<file path="src/rtl/mem_access_ctrl.sv">
// rtl/mem_access_ctrl.sv - MEM-stage data-memory sequencer: held request, pipeline stall, load-data latch
module mem_access_ctrl #(
    parameter int TIMEOUT = 16
) (
    input  logic        clk,
    input  logic        rst,
    input  logic        iMemRead,
    input  logic        iMemWrite,
    input  logic [15:0] iAddr,
    input  logic [15:0] iWData,
    output logic        mem_en,
    output logic        mem_wr,
    output logic [15:0] mem_addr,
    output logic [15:0] mem_wdata,
    input  logic [15:0] mem_rdata,
    input  logic        mem_ack,
    output logic [15:0] MemRd,
    output logic        mem_stall,
    output logic        err_align,
    output logic        err_timeout
);

    typedef enum logic [1:0] {
        IDLE = 2'd0,
        BUSY = 2'd1,
        DONE = 2'd2
    } state_t;

    state_t     state;
    state_t     state_nxt;
    logic       acc;
    logic       timeout_hit;
    logic [4:0] wait_cnt;

    assign acc         = iMemRead | iMemWrite;
    assign timeout_hit = (wait_cnt == 5'(TIMEOUT - 1));

    always_comb begin
        state_nxt = state;
        mem_en    = 1'b0;
        mem_stall = 1'b0;
        case (state)
            IDLE: begin
                mem_stall = acc;
                if (acc) state_nxt = BUSY;
            end
            BUSY: begin
                mem_en    = 1'b1;
                mem_stall = 1'b1;
                if (mem_ack || timeout_hit) state_nxt = DONE;
            end
            DONE: state_nxt = IDLE;
            default: state_nxt = IDLE;
        endcase
        // Stall must drop the instant reset rises, even if EX/MEM still shows an access
        if (rst) mem_stall = 1'b0;
    end

    always_ff @(posedge clk or posedge rst) begin
        if (rst) begin
            state       <= IDLE;
            mem_wr      <= 1'b0;
            mem_addr    <= 16'h0000;
            mem_wdata   <= 16'h0000;
            MemRd       <= 16'h0000;
            wait_cnt    <= 5'd0;
            err_align   <= 1'b0;
            err_timeout <= 1'b0;
        end else begin
            state <= state_nxt;
            case (state)
                IDLE: begin
                    wait_cnt <= 5'd0;
                    if (acc) begin
                        // Write wins when both strobes are set
                        mem_wr    <= iMemWrite;
                        mem_addr  <= {iAddr[15:1], 1'b0};
                        mem_wdata <= iWData;
                        if (iAddr[0]) err_align <= 1'b1;
                    end
                end
                BUSY: begin
                    wait_cnt <= wait_cnt + 5'd1;
                    if (mem_ack) begin
                        if (!mem_wr) MemRd <= mem_rdata;
                    end else if (timeout_hit) begin
                        if (!mem_wr) MemRd <= 16'hFFFF;
                        err_timeout <= 1'b1;
                    end
                end
                DONE: wait_cnt <= 5'd0;
                default: wait_cnt <= 5'd0;
            endcase
        end
    end

endmodule

</file>
<file path="config.mk">
export PLATFORM = asap7
export DESIGN_NAME = mem_access_ctrl
export DESIGN_NICKNAME = d
export VERILOG_FILES = /design/src/rtl/mem_access_ctrl.sv
export SDC_FILE = /design/constraint.sdc
export NUM_CORES = 1
export LEC_CHECK = 0
export CAP_MARGIN = 10
export CORE_ASPECT_RATIO = 0.6
export CORE_UTILIZATION = 30
export CORNER = WC
export DETAILED_ROUTE_END_ITERATION = 8
export DONT_BUFFER_PORTS = 1
export PLACE_DENSITY = 0.55
export SYNTH_ARGS = -nofsm -noshare
export SYNTH_HDL_FRONTEND = slang
export SYNTH_SLANG_ARGS = --single-unit
</file>
<file path="constraint.sdc">
# times in ps, capacitances in fF
create_clock -name clk -period 1370 [get_ports clk]
set_input_delay 274 -clock clk [delete_from_list [all_inputs] [get_ports clk]]
set_output_delay 274 -clock clk [all_outputs]
set_load 0.5 [all_outputs]
</file>
==> results of run 1 <==
## cell families after synthesis
logic type	after synthesis	share of synthesized area
compound gates	72	0.211
flops	57	0.520
xor+xnor	1	0.00386
other cells	2	0.00211
simple gates	63	0.146
buf+inv	93	0.118
## worst max-delay path by stage
stage | startpoint | to
CTS | state[1] | mem_stall
finish | state[1] | mem_stall
detailed placement | iMemWrite | mem_stall
global route | state[1] | mem_stall
global placement | iMemWrite | mem_stall
floorplan | rst | mem_stall
## critical path: stages (launching register included)
cell and delay, ps:
DFFASRHQNx1 88, BUFx2 68, OA211x2 142, OA21x2 58
## final cells by class
| cell class | instances | area (sq um) |
|---|---|---|
| timing repair buffer | 3 | 0.219 |
| sequential | 57 | 21.6 |
| multi-input combinational | 136 | 15.0 |
| fill | 658 | 88.3 |
| tap | 66 | 1.92 |
| tie | 58 | 2.54 |
| inverter | 72 | 3.21 |
| clock inverter | 3 | 0.233 |
| clock buffer | 13 | 1.68 |
## layout by cell type (no fill, tap or decap), types with 3 or more instances in the layout
cell type	count
AND3x1	5
AND5x1	16
AOI211x1	16
BUFx2	3
BUFx4	9
DFFASRHQNx1	57
INVx1	70
INVx3	4
OA211x2	17
OA21x2	35
OR2x2	31
OR3x1	3
TIEHIx1	57
## flip-flops by register name, summed over array words and instances, names as in the netlist
register,flops
MemRd,16
mem_wdata,16
mem_addr,15
wait_cnt,5
state,2
err_align,1
err_timeout,1
mem_wr,1
## synth_stat cells
library cell,instances
BUFx2,17
NAND2x1,2
DFFASRHQNx1,57
OA211x2,17
AND3x1,5
OR3x1,3
INVx3,1
TIEHIx1,1
OR2x2,31
BUFx3,2
AO32x1,1
OAI21x1,1
NOR2x1,2
AO21x1,2
OR5x2,1
AND5x1,16
BUFx6f,2
XOR2x2,1
AOI211x1,16
OA21x2,35
OR4x2,1
AND2x2,2
INVx1,71
TIELOx1,1
## routing by layer
metal	GRT usage	share of wire	vias up
M4	0.0398	0.13	63
M6	0	0	0
M2	0.147	0.42	1554
M3	0.0933	0.38	214
M7	0	0	-
M5	0.0258	0.062	0
M1	-	-	980
## report_power, final
group,total (mW),leakage (nW),internal [mW],switching [mW]
registers,0.0745,138,0.0636,0.0107
logic,0.0672,209,0.0350,0.0320
clock network,0.0330,33.5,0.0185,0.0145
total,0.175,381,0.117,0.0572
==> qor.txt, run 1 <==
status - finished, final reports clean
Tmin final - 724 ps
M2 Wirelength - 395 microns
critical path required time - 1096 ps
core footprint - 135 sq um
overall global routing resource usage - 0.0612
CP arrival - 450 ps
number of synthesized register bits - 57
Vias - 2,811
Tcrit/Tclk final - 0.529
hold path cells - 1
Max Buffers Root-to-Sink - 2
share of cells above drive strength 1 - 0.319
Relative slew margins - 0.200
ant diodes - 0
Yosys top cell area share - 0.520
Syn. warnings - 1
Reg-to-Reg Start - state[0]
clock transition at the registers of the reported paths - 31 ps
DRC - 0
initial core utilization - 0.308
largest net degree at the start of global routing - 35
Peak VDD IR - 0.744 mV
TritonCTS clock tree - built
vias in the first global route - 2,599
worst slew pin tran - 256 ps
Worst Path Max Fanout - 34
first-pass GRT wire length - 1430 microns
Pwr Density - 3770 nW/um^2
DIE AREA - 191 sq um
Yosys cell types - 24
Nets - 390
TNS Setup - 0 ps
pre-CTS WS - 638 ps
Final setup viols - 0
Reg2Reg Setup Slack - 892 ps
Synth area leader - DFFASRHQNx1
Final Cell Area - 46.4 sq um
CP endpoint kind - output pin
Seq/Total Area, Yosys - 0.520
wire length per cell - 2.30 microns
vias per cell - 6.89
Root Buffer - BUFx4
M3 routed WL - 359 microns
Hold Path End - err_timeout
max_cap viols - 0
final setup margin - 646 ps
worst hold start - err_timeout
Inserted Clock Buffers - 9
Post-CTS Resized - 0
gr ovfl total - 0
Hold WC Path Type - reg -> reg
H-tree Lvls - 3
hold_buf cts - 0
GPL Wtd Cong - 0.519
hold_ws - 86.0 ps
Die W - 17.2 microns
Cells after DPL - 392
Max Fclk - 1380 MHz
Top Ports - 106
Setup Crit Path Kind - reg -> out
DR iter-0 viols - 59
Leak - 381 nW
RSZ-0062 raised after global routing - no
Final Hold Fails - 0
Worst R2R End - mem_addr[8]
Startpoint Class - flop
Routed Antenna Nets - 0
M4 WL post-DR - 125 microns
Finished Layout Cells - 408
final core area utilization - 0.344
worst skew pair latency - 89 ps
# Post-CTS Setup Buffers - 0
top cells by area, synth - DFFASRHQNx1 52%, OA21x2 8.6%, INVx1 7.5%, AOI211x1 6.7%, OR2x2 6.5%
Cells after Synth - 288
Port Buffers - 0
Power, Total - 175 uW
DR pass1 iterations - 4
Routed WL - 938 microns
Syn-to-layout area delta - 11.6%
Area after DPL - 44.5 sq um
row cnt - 33
Die Y - 11.1 microns
Worst R2R Path Depth - 4
clk_skew - 5.15 ps
Final Slew Violations - 0
synthesized area per cell - 0.144 sq um
Synth Cell Area - 41.6 sq um
CTS sink cnt - 57
hpwl dp - 666 microns
Note: power is estimated with default switching activity, not from simulation.
==> run 2: changes to the inputs <==
ABC_AREA = 1   (was not set)
clock period = 690 ps   (was 1370 ps; I/O delays follow)
==> run 2 against run 1 <==
Against the previous run:
- flip-flop and latch count unchanged
- register-to-register slack worse by 590 ps
- power rose by 85%
- clock power up 110%
- non-clock buffer count unchanged
- hold slack got worse by 47 ps
- count of clock-buffer cells in the layout is 1 higher
- sequential share of layout area grew 3.2 points
- worst setup slack worse by 430 ps
- combinational power increased by 50%
- via count shrank 16%
==> qor.txt, run 2 <==
Worst Path Max Fanout - 10 (was 34)
first-pass GRT wire length - 1150 microns (was 1430 microns)
Inserted Clock Buffers - 9 (unchanged)
top cells by area, synth - DFFASRHQNx1 56%, INVx1 8.8%, AO21x1 7.3%, NOR2x1 7.3%, AOI21x1 5.5% (was DFFASRHQNx1 52%, OA21x2 8.6%, INVx1 7.5%, AOI211x1 6.7%, OR2x2 6.5%)
CP endpoint kind - output pin (unchanged)
CTS sink cnt - 57 (unchanged)
most common cell after layout, fill and taps aside - INVx1 (unchanged)
Routed WL - 724 microns (was 938 microns)
pre-CTS WS - 299 ps (was 638 ps)
final setup margin - 219 ps (was 646 ps)
Leak - 337 nW (was 381 nW)
Tmin final - 471 ps
Nets - 379 (was 390)
max_cap viols - 0 (unchanged)
status - finished, final reports clean (unchanged)
Final setup viols - 0 (unchanged)
Final Slew Violations - 0 (unchanged)
Seq/Total Area, Yosys - 0.563 (was 0.520)
clk_skew - 5.16 ps (was 5.15 ps)
most frequent cells in the layout - 76 x INVx1, 57 x DFFASRHQNx1, 57 x TIEHIx1, 32 x NOR2x1, 32 x AO21x1 (was 70 x INVx1, 57 x DFFASRHQNx1, 57 x TIEHIx1, 35 x OA21x2, 31 x OR2x2)
clock transition at the registers of the reported paths - 30 ps (was 31 ps)
Startpoint Class - flop (unchanged)
Regs by FF count - MemRd x16, mem_wdata x16, mem_addr x15 (unchanged)
top_reg_cell synth - DFFASRHQNx1 (unchanged)
Yosys cell types - 21 (was 24)
Port Buffers - 0 (unchanged)
critical path required time - 552 ps (was 1096 ps)
Syn. warnings - 1 (unchanged)
Die Y - 10.8 microns (was 11.1 microns)
TNS Setup - 0 ps (unchanged)
initial core utilization - 0.306 (was 0.308)
Vias - 2,350 (was 2,811)
Setup Crit Path Kind - reg -> out (unchanged)
RSZ-0062 raised after global routing - no (unchanged)
TritonCTS clock tree - built (unchanged)
Cells after Synth - 270 (was 288)
Root Buffer - BUFx4 (unchanged)
hpwl dp - 539 microns (was 666 microns)
DIE AREA - 179 sq um (was 191 sq um)
synthesized area per cell - 0.142 sq um (was 0.144 sq um)
overall global routing resource usage - 0.0518 (was 0.0612)
ant diodes - 0 (unchanged)
crit-path cells - INVx1, NOR2x1, OA21x2 (was BUFx2, OA211x2, OA21x2)
CP arrival - 333 ps (was 450 ps)
Top Ports - 106 (unchanged)
DR pass1 iterations - 3 (was 4)
H-tree Lvls - 3 (unchanged)
Synth area leader - DFFASRHQNx1 (unchanged)
DRC - 0 (unchanged)
share of cells above drive strength 1 - 0.0876 (was 0.319)
largest net degree at the start of global routing - 66 (was 35)
GPL Wtd Cong - 0.545 (was 0.519)
vias per cell - 5.95 (was 6.89)
hold_buf cts - 0 (unchanged)
Max Buffers Root-to-Sink - 2 (unchanged)
worst skew pair latency - 89 ps (about the same)
top post-synthesis cells by count - 77 x INVx1, 57 x DFFASRHQNx1, 32 x AO21x1, 32 x NOR2x1, 18 x AOI21x1 (was 71 x INVx1, 57 x DFFASRHQNx1, 35 x OA21x2)
row cnt - 32 (was 33)
DR iter-0 viols - 60 (was 59)
Synth Cell Area - 38.3 sq um (was 41.6 sq um)
Crit-path slowest cell - DFFASRHQNx1 (was OA211x2)
Power, Total - 323 uW (was 175 uW)
# Post-CTS Setup Buffers - 0 (unchanged)
Post-CTS Resized - 0 (unchanged)
Pwr Density - 7440 nW/um^2 (was 3770 nW/um^2)
gr ovfl total - 0 (unchanged)
asr flop ratio synth - 1.00 (unchanged)
Peak VDD IR - 2.05 mV (was 0.744 mV)
Relative slew margins - 0.199 (was 0.200)
Yosys top cell area share - 0.563 (was 0.520)
worst slew pin tran - 256 ps (about the same)
Syn-to-layout area delta - 13.2% (was 11.6%)
Final Hold Fails - 0 (unchanged)
Routed Antenna Nets - 0 (unchanged)
delay of the slowest critical-path stage - 112 ps (was 142 ps)
Max Fclk - 2120 MHz
core footprint - 126 sq um (was 135 sq um)
number of synthesized register bits - 57 (unchanged)
vias in the first global route - 2,322 (was 2,599)
wire length per cell - 1.83 microns (was 2.30 microns)
count leader, synth - INVx1 (unchanged)
Die W - 16.6 microns (was 17.2 microns)
Hold WC Path Type - in -> async (was reg -> reg)
Tcrit/Tclk final - 0.682
Reg2Reg Setup Slack - 298 ps (was 892 ps)
-- run 2: final timing paths --
check | cells past startpoint | end | startpoint
setup reg to reg | 5 | mem_wdata[0] | state[1]
hold reg to reg | 1 | MemRd[10] | MemRd[10]
min in group clk | 1 | mem_wdata[7] | iWData[7]
hold / removal | 1 | mem_wr | rst
setup / recovery | 3 | mem_stall | state[1]
max in group asynchronous | 2 | mem_addr[3] | rst
-- run 2: area by class of cell --
type / instances / area, sq um
Fill cell: 629 / 82.1
Sequential cell: 57 / 21.6
Multi-Input combinational cell: 120 / 11.7
Inverter: 77 / 3.40
Tie cell: 58 / 2.54
Tap cell: 64 / 1.87
Clock buffer: 14 / 1.81
Timing Repair Buffer: 3 / 0.262
Clock inverter: 2 / 0.175
-- run 2: logic make-up (layout without fill, tap and decap cells) --
logic type / after synthesis / in the layout / synth area share
AND/OR/NAND/NOR: 62 / 62 / 0.154
flip-flops: 57 / 57 / 0.563
buffers and inverters: 91 / 96 / 0.128
other: 2 / 58 / 0.00228
AO/OA/AOI/OAI: 58 / 58 / 0.152
-- run 2: through the flow --
step                hold slack [ps]  cell area, sq um  cells   util
CTS                            37.2              43.4    395  0.346
finish                         38.8              43.4    395  0.346
floorplan                      77.7              40.8    326      -
global placement               83.4              41.4    379  0.330
global route                   34.9              43.4    395  0.346
detailed placement             84.7              41.4    379  0.330
-- run 2: per-layer routing --
metal	share of wire	global-route usage	wire, microns
M2	0.40	0.112	288
M3	0.40	0.0839	293
M4	0.10	0.0328	76
M5	0.090	0.0305	65
M6	0	0	0
M7	0	0	0
-- run 2: report_power, final --
| group | internal, mW | leakage, nW | switching (mW) |
|---|---|---|---|
| logic | 0.0444 | 163 | 0.0564 |
| registers | 0.125 | 139 | 0.0291 |
| clock network | 0.0394 | 35.6 | 0.0285 |
| total | 0.208 | 337 | 0.114 |
-- run 2: worst max-delay path, delay by kind of cell, from the launching register on --
family,cells,cell delay [ps]
AOI/OAI and AO/OA,1,56
buffers and inverters,1,26
and+or+nand+nor,1,50
DFF,1,112
==> run 3: changes to the inputs <==
clock period = 445 ps   (was 690 ps; I/O delays follow)
==> run 3 against run 2 <==
Against the previous run:
- routed wire length rose by 2.3%
- global-route usage barely moved
- core utilization rose by 1.9 points
- flip-flop and latch count did not move
- clock power rose by 37%
- largest power group unchanged
- first-iteration DRC count fell by 10%
- hold slack got worse by 31 ps
- sequential share of layout area fell by 2.6 points
- power rose by 54%
- cell area rose by 5.6%
==> qor.txt, run 3 (synthesis gave the netlist of run 2 again) <==
Worst Path Max Fanout - 7 (was 10)
final core area utilization - 0.365 (was 0.346)
Final Cell Area - 45.8 sq um (was 43.4 sq um)
vias per cell - 5.81 (was 5.95)
Inserted Clock Buffers - 9 (unchanged)
CP arrival - 331 ps (was 333 ps)
overall global routing resource usage - 0.0519 (was 0.0518)
largest net degree at the start of global routing - 58 (was 66)
core footprint - 126 sq um (unchanged)
DR iter-0 viols - 54 (was 60)
wire length per cell - 1.72 microns (was 1.83 microns)
row cnt - 32 (unchanged)
Syn-to-layout area delta - 19.5% (was 13.2%)
Peak VDD IR - 2.45 mV (was 2.05 mV)
Regs by FF count - MemRd x16, mem_wdata x16, mem_addr x15 (unchanged)
max_cap viols - 0 (unchanged)
Max Fclk - 2380 MHz
CTS sink cnt - 57 (unchanged)
Setup Crit Path Kind - reg -> out (unchanged)
Worst R2R End - mem_addr[1] (was mem_wdata[0])
Port Buffers - 0 (unchanged)
Reg2Reg Setup Slack - 61 ps (was 298 ps)
Top Ports - 106 (unchanged)
Max Buffers Root-to-Sink - 2 (unchanged)
Worst R2R Path Depth - 5 (unchanged)
Routed WL - 741 microns (was 724 microns)
vias in the first global route - 2,432 (was 2,322)
most frequent cells in the layout - 76 x INVx1, 57 x DFFASRHQNx1, 57 x TIEHIx1, 37 x BUFx2 (was 76 x INVx1, 57 x DFFASRHQNx1, 57 x TIEHIx1, 32 x NOR2x1, 32 x AO21x1)
clk_skew - 5.68 ps (was 5.16 ps)
hpwl dp - 534 microns (was 539 microns)
Root Buffer - BUFx4 (unchanged)
Reg-to-Reg Start - state[0] (was state[1])
Startpoint Class - flop (unchanged)
hold path cells - 2
Relative slew margins - 0.472 (was 0.199)
RSZ-0062 raised after global routing - no (unchanged)
gr ovfl total - 0 (unchanged)
most common cell after layout, fill and taps aside - INVx1 (unchanged)
Area after DPL - 41.7 sq um (was 41.4 sq um)
initial core utilization - 0.306 (unchanged)
Tmin final - 420 ps
Fillers - 636 (was 629)
Pwr Density - 10,800 nW/um^2 (was 7440 nW/um^2)
Final Slew Violations - 0 (unchanged)
Hold Path End - mem_wr
Leak - 367 nW (was 337 nW)
Die W - 16.6 microns (unchanged)
worst hold start - iMemWrite
TNS Setup - 0 ps (unchanged)
H-tree Lvls - 3 (unchanged)
CP Buf/Inv Count - 0 (was 1)
DRC - 0 (unchanged)
Hold WC Path Type - in -> reg (was in -> async)
Die Y - 10.8 microns (unchanged)
delay of the slowest critical-path stage - 104 ps (was 112 ps)
share of cells above drive strength 1 - 0.177 (was 0.0876)
Vias - 2,504 (was 2,350)
GPL Wtd Cong - 0.523 (was 0.545)
DIE AREA - 179 sq um (unchanged)
Critical Path Source - state[0] (was state[1])
worst slew pin tran - 169 ps (was 256 ps)
stages on the worst setup path - 3 (unchanged)
crit-path cells - NAND2x1, AOI21x1, OA21x2 (was INVx1, NOR2x1, OA21x2)
Nets - 415 (was 379)
DR pass1 iterations - 4 (was 3)
Final setup viols - 0 (unchanged)
Final Hold Fails - 0 (unchanged)
clock transition at the registers of the reported paths - 31 ps (was 30 ps)
CP delay by family, top - compound AO/OA/AOI/OAI gates (was flip-flops)
Tcrit/Tclk final - 0.944
area of the multi-input gates - 11.7 sq um (unchanged)
first-pass GRT wire length - 1160 microns (was 1150 microns)
status - finished, final reports clean (unchanged)
ant diodes - 0 (unchanged)
worst skew pair latency - 88 ps (was 89 ps)
Routed Antenna Nets - 0 (unchanged)
critical path required time - 356 ps (was 552 ps)
TritonCTS clock tree - built (unchanged)
register area - 21.6 sq um (unchanged)
Crit-path slowest cell - DFFASRHQNx1 (unchanged)
CP endpoint kind - output pin (unchanged)
==> run 3: changes by cell type in the layout (fill, tap and decap cells not counted) <==
cell / delta
INVx3: +3
BUFx5: +1
BUFx2: +34
BUFx10: -4
BUFx8: +3
INVx4: -1
==> run 3: area by class of cell <==
cell class                      count  area share
Timing Repair Buffer               39      0.0640
Multi-Input combinational cell    120       0.256
Tap cell                           64      0.0407
Clock inverter                      4     0.00668
Clock buffer                       12      0.0315
Sequential cell                    57       0.472
Tie cell                           58      0.0554
Inverter                           77      0.0741
==> run 3: worst max path at each step <==
| stage | to |
|---|---|
| after global placement | mem_wdata[6] |
| final | mem_stall |
| after detailed placement | mem_addr[1] |
| after floorplan | mem_stall |
| after CTS | mem_stall |
| after global routing | mem_stall |
==> run 3: power breakdown <==
group          internal (mW)  switching, mW  total, mW
clock network         0.0490         0.0442     0.0933
registers              0.193         0.0400      0.233
logic                 0.0737         0.0951      0.169
==> run 3: timing repair <==
action / in CTS / in global routing
endpoints found under the setup margin: 0 / 1
hold buffers: 22 / 10
resized for setup: 0 / 0
setup buffers: 0 / 1
endpoints found under the hold margin: 22 / 10
==> run 3: routing by layer <==
metal	vias to the layer above	track usage	wire length (microns)
M7	-	0	0
M6	0	0	0
M5	0	0.0271	55
M4	71	0.0341	82
M3	172	0.0846	306
M2	1320	0.113	297
M1	941	-	-
==> run 3: through the flow <==
| stage | total power, mW | std cells | hold WS [ps] | setup WS (ps) |
|---|---|---|---|---|
| 3_5_place_dp | 0.404 | 382 | 83.8 | 58.5 |
| 2_1_floorplan | 0.393 | 326 | 77.7 | 63.6 |
| 3_3_place_gp | 0.402 | 382 | 83.3 | 71.6 |
| 4_1_cts | 0.501 | 420 | 0.0117 | 11.7 |
| 5_1_grt | 0.521 | 431 | 0.352 | 5.33 |
| 6_report | 0.496 | 431 | 7.67 | 24.9 |
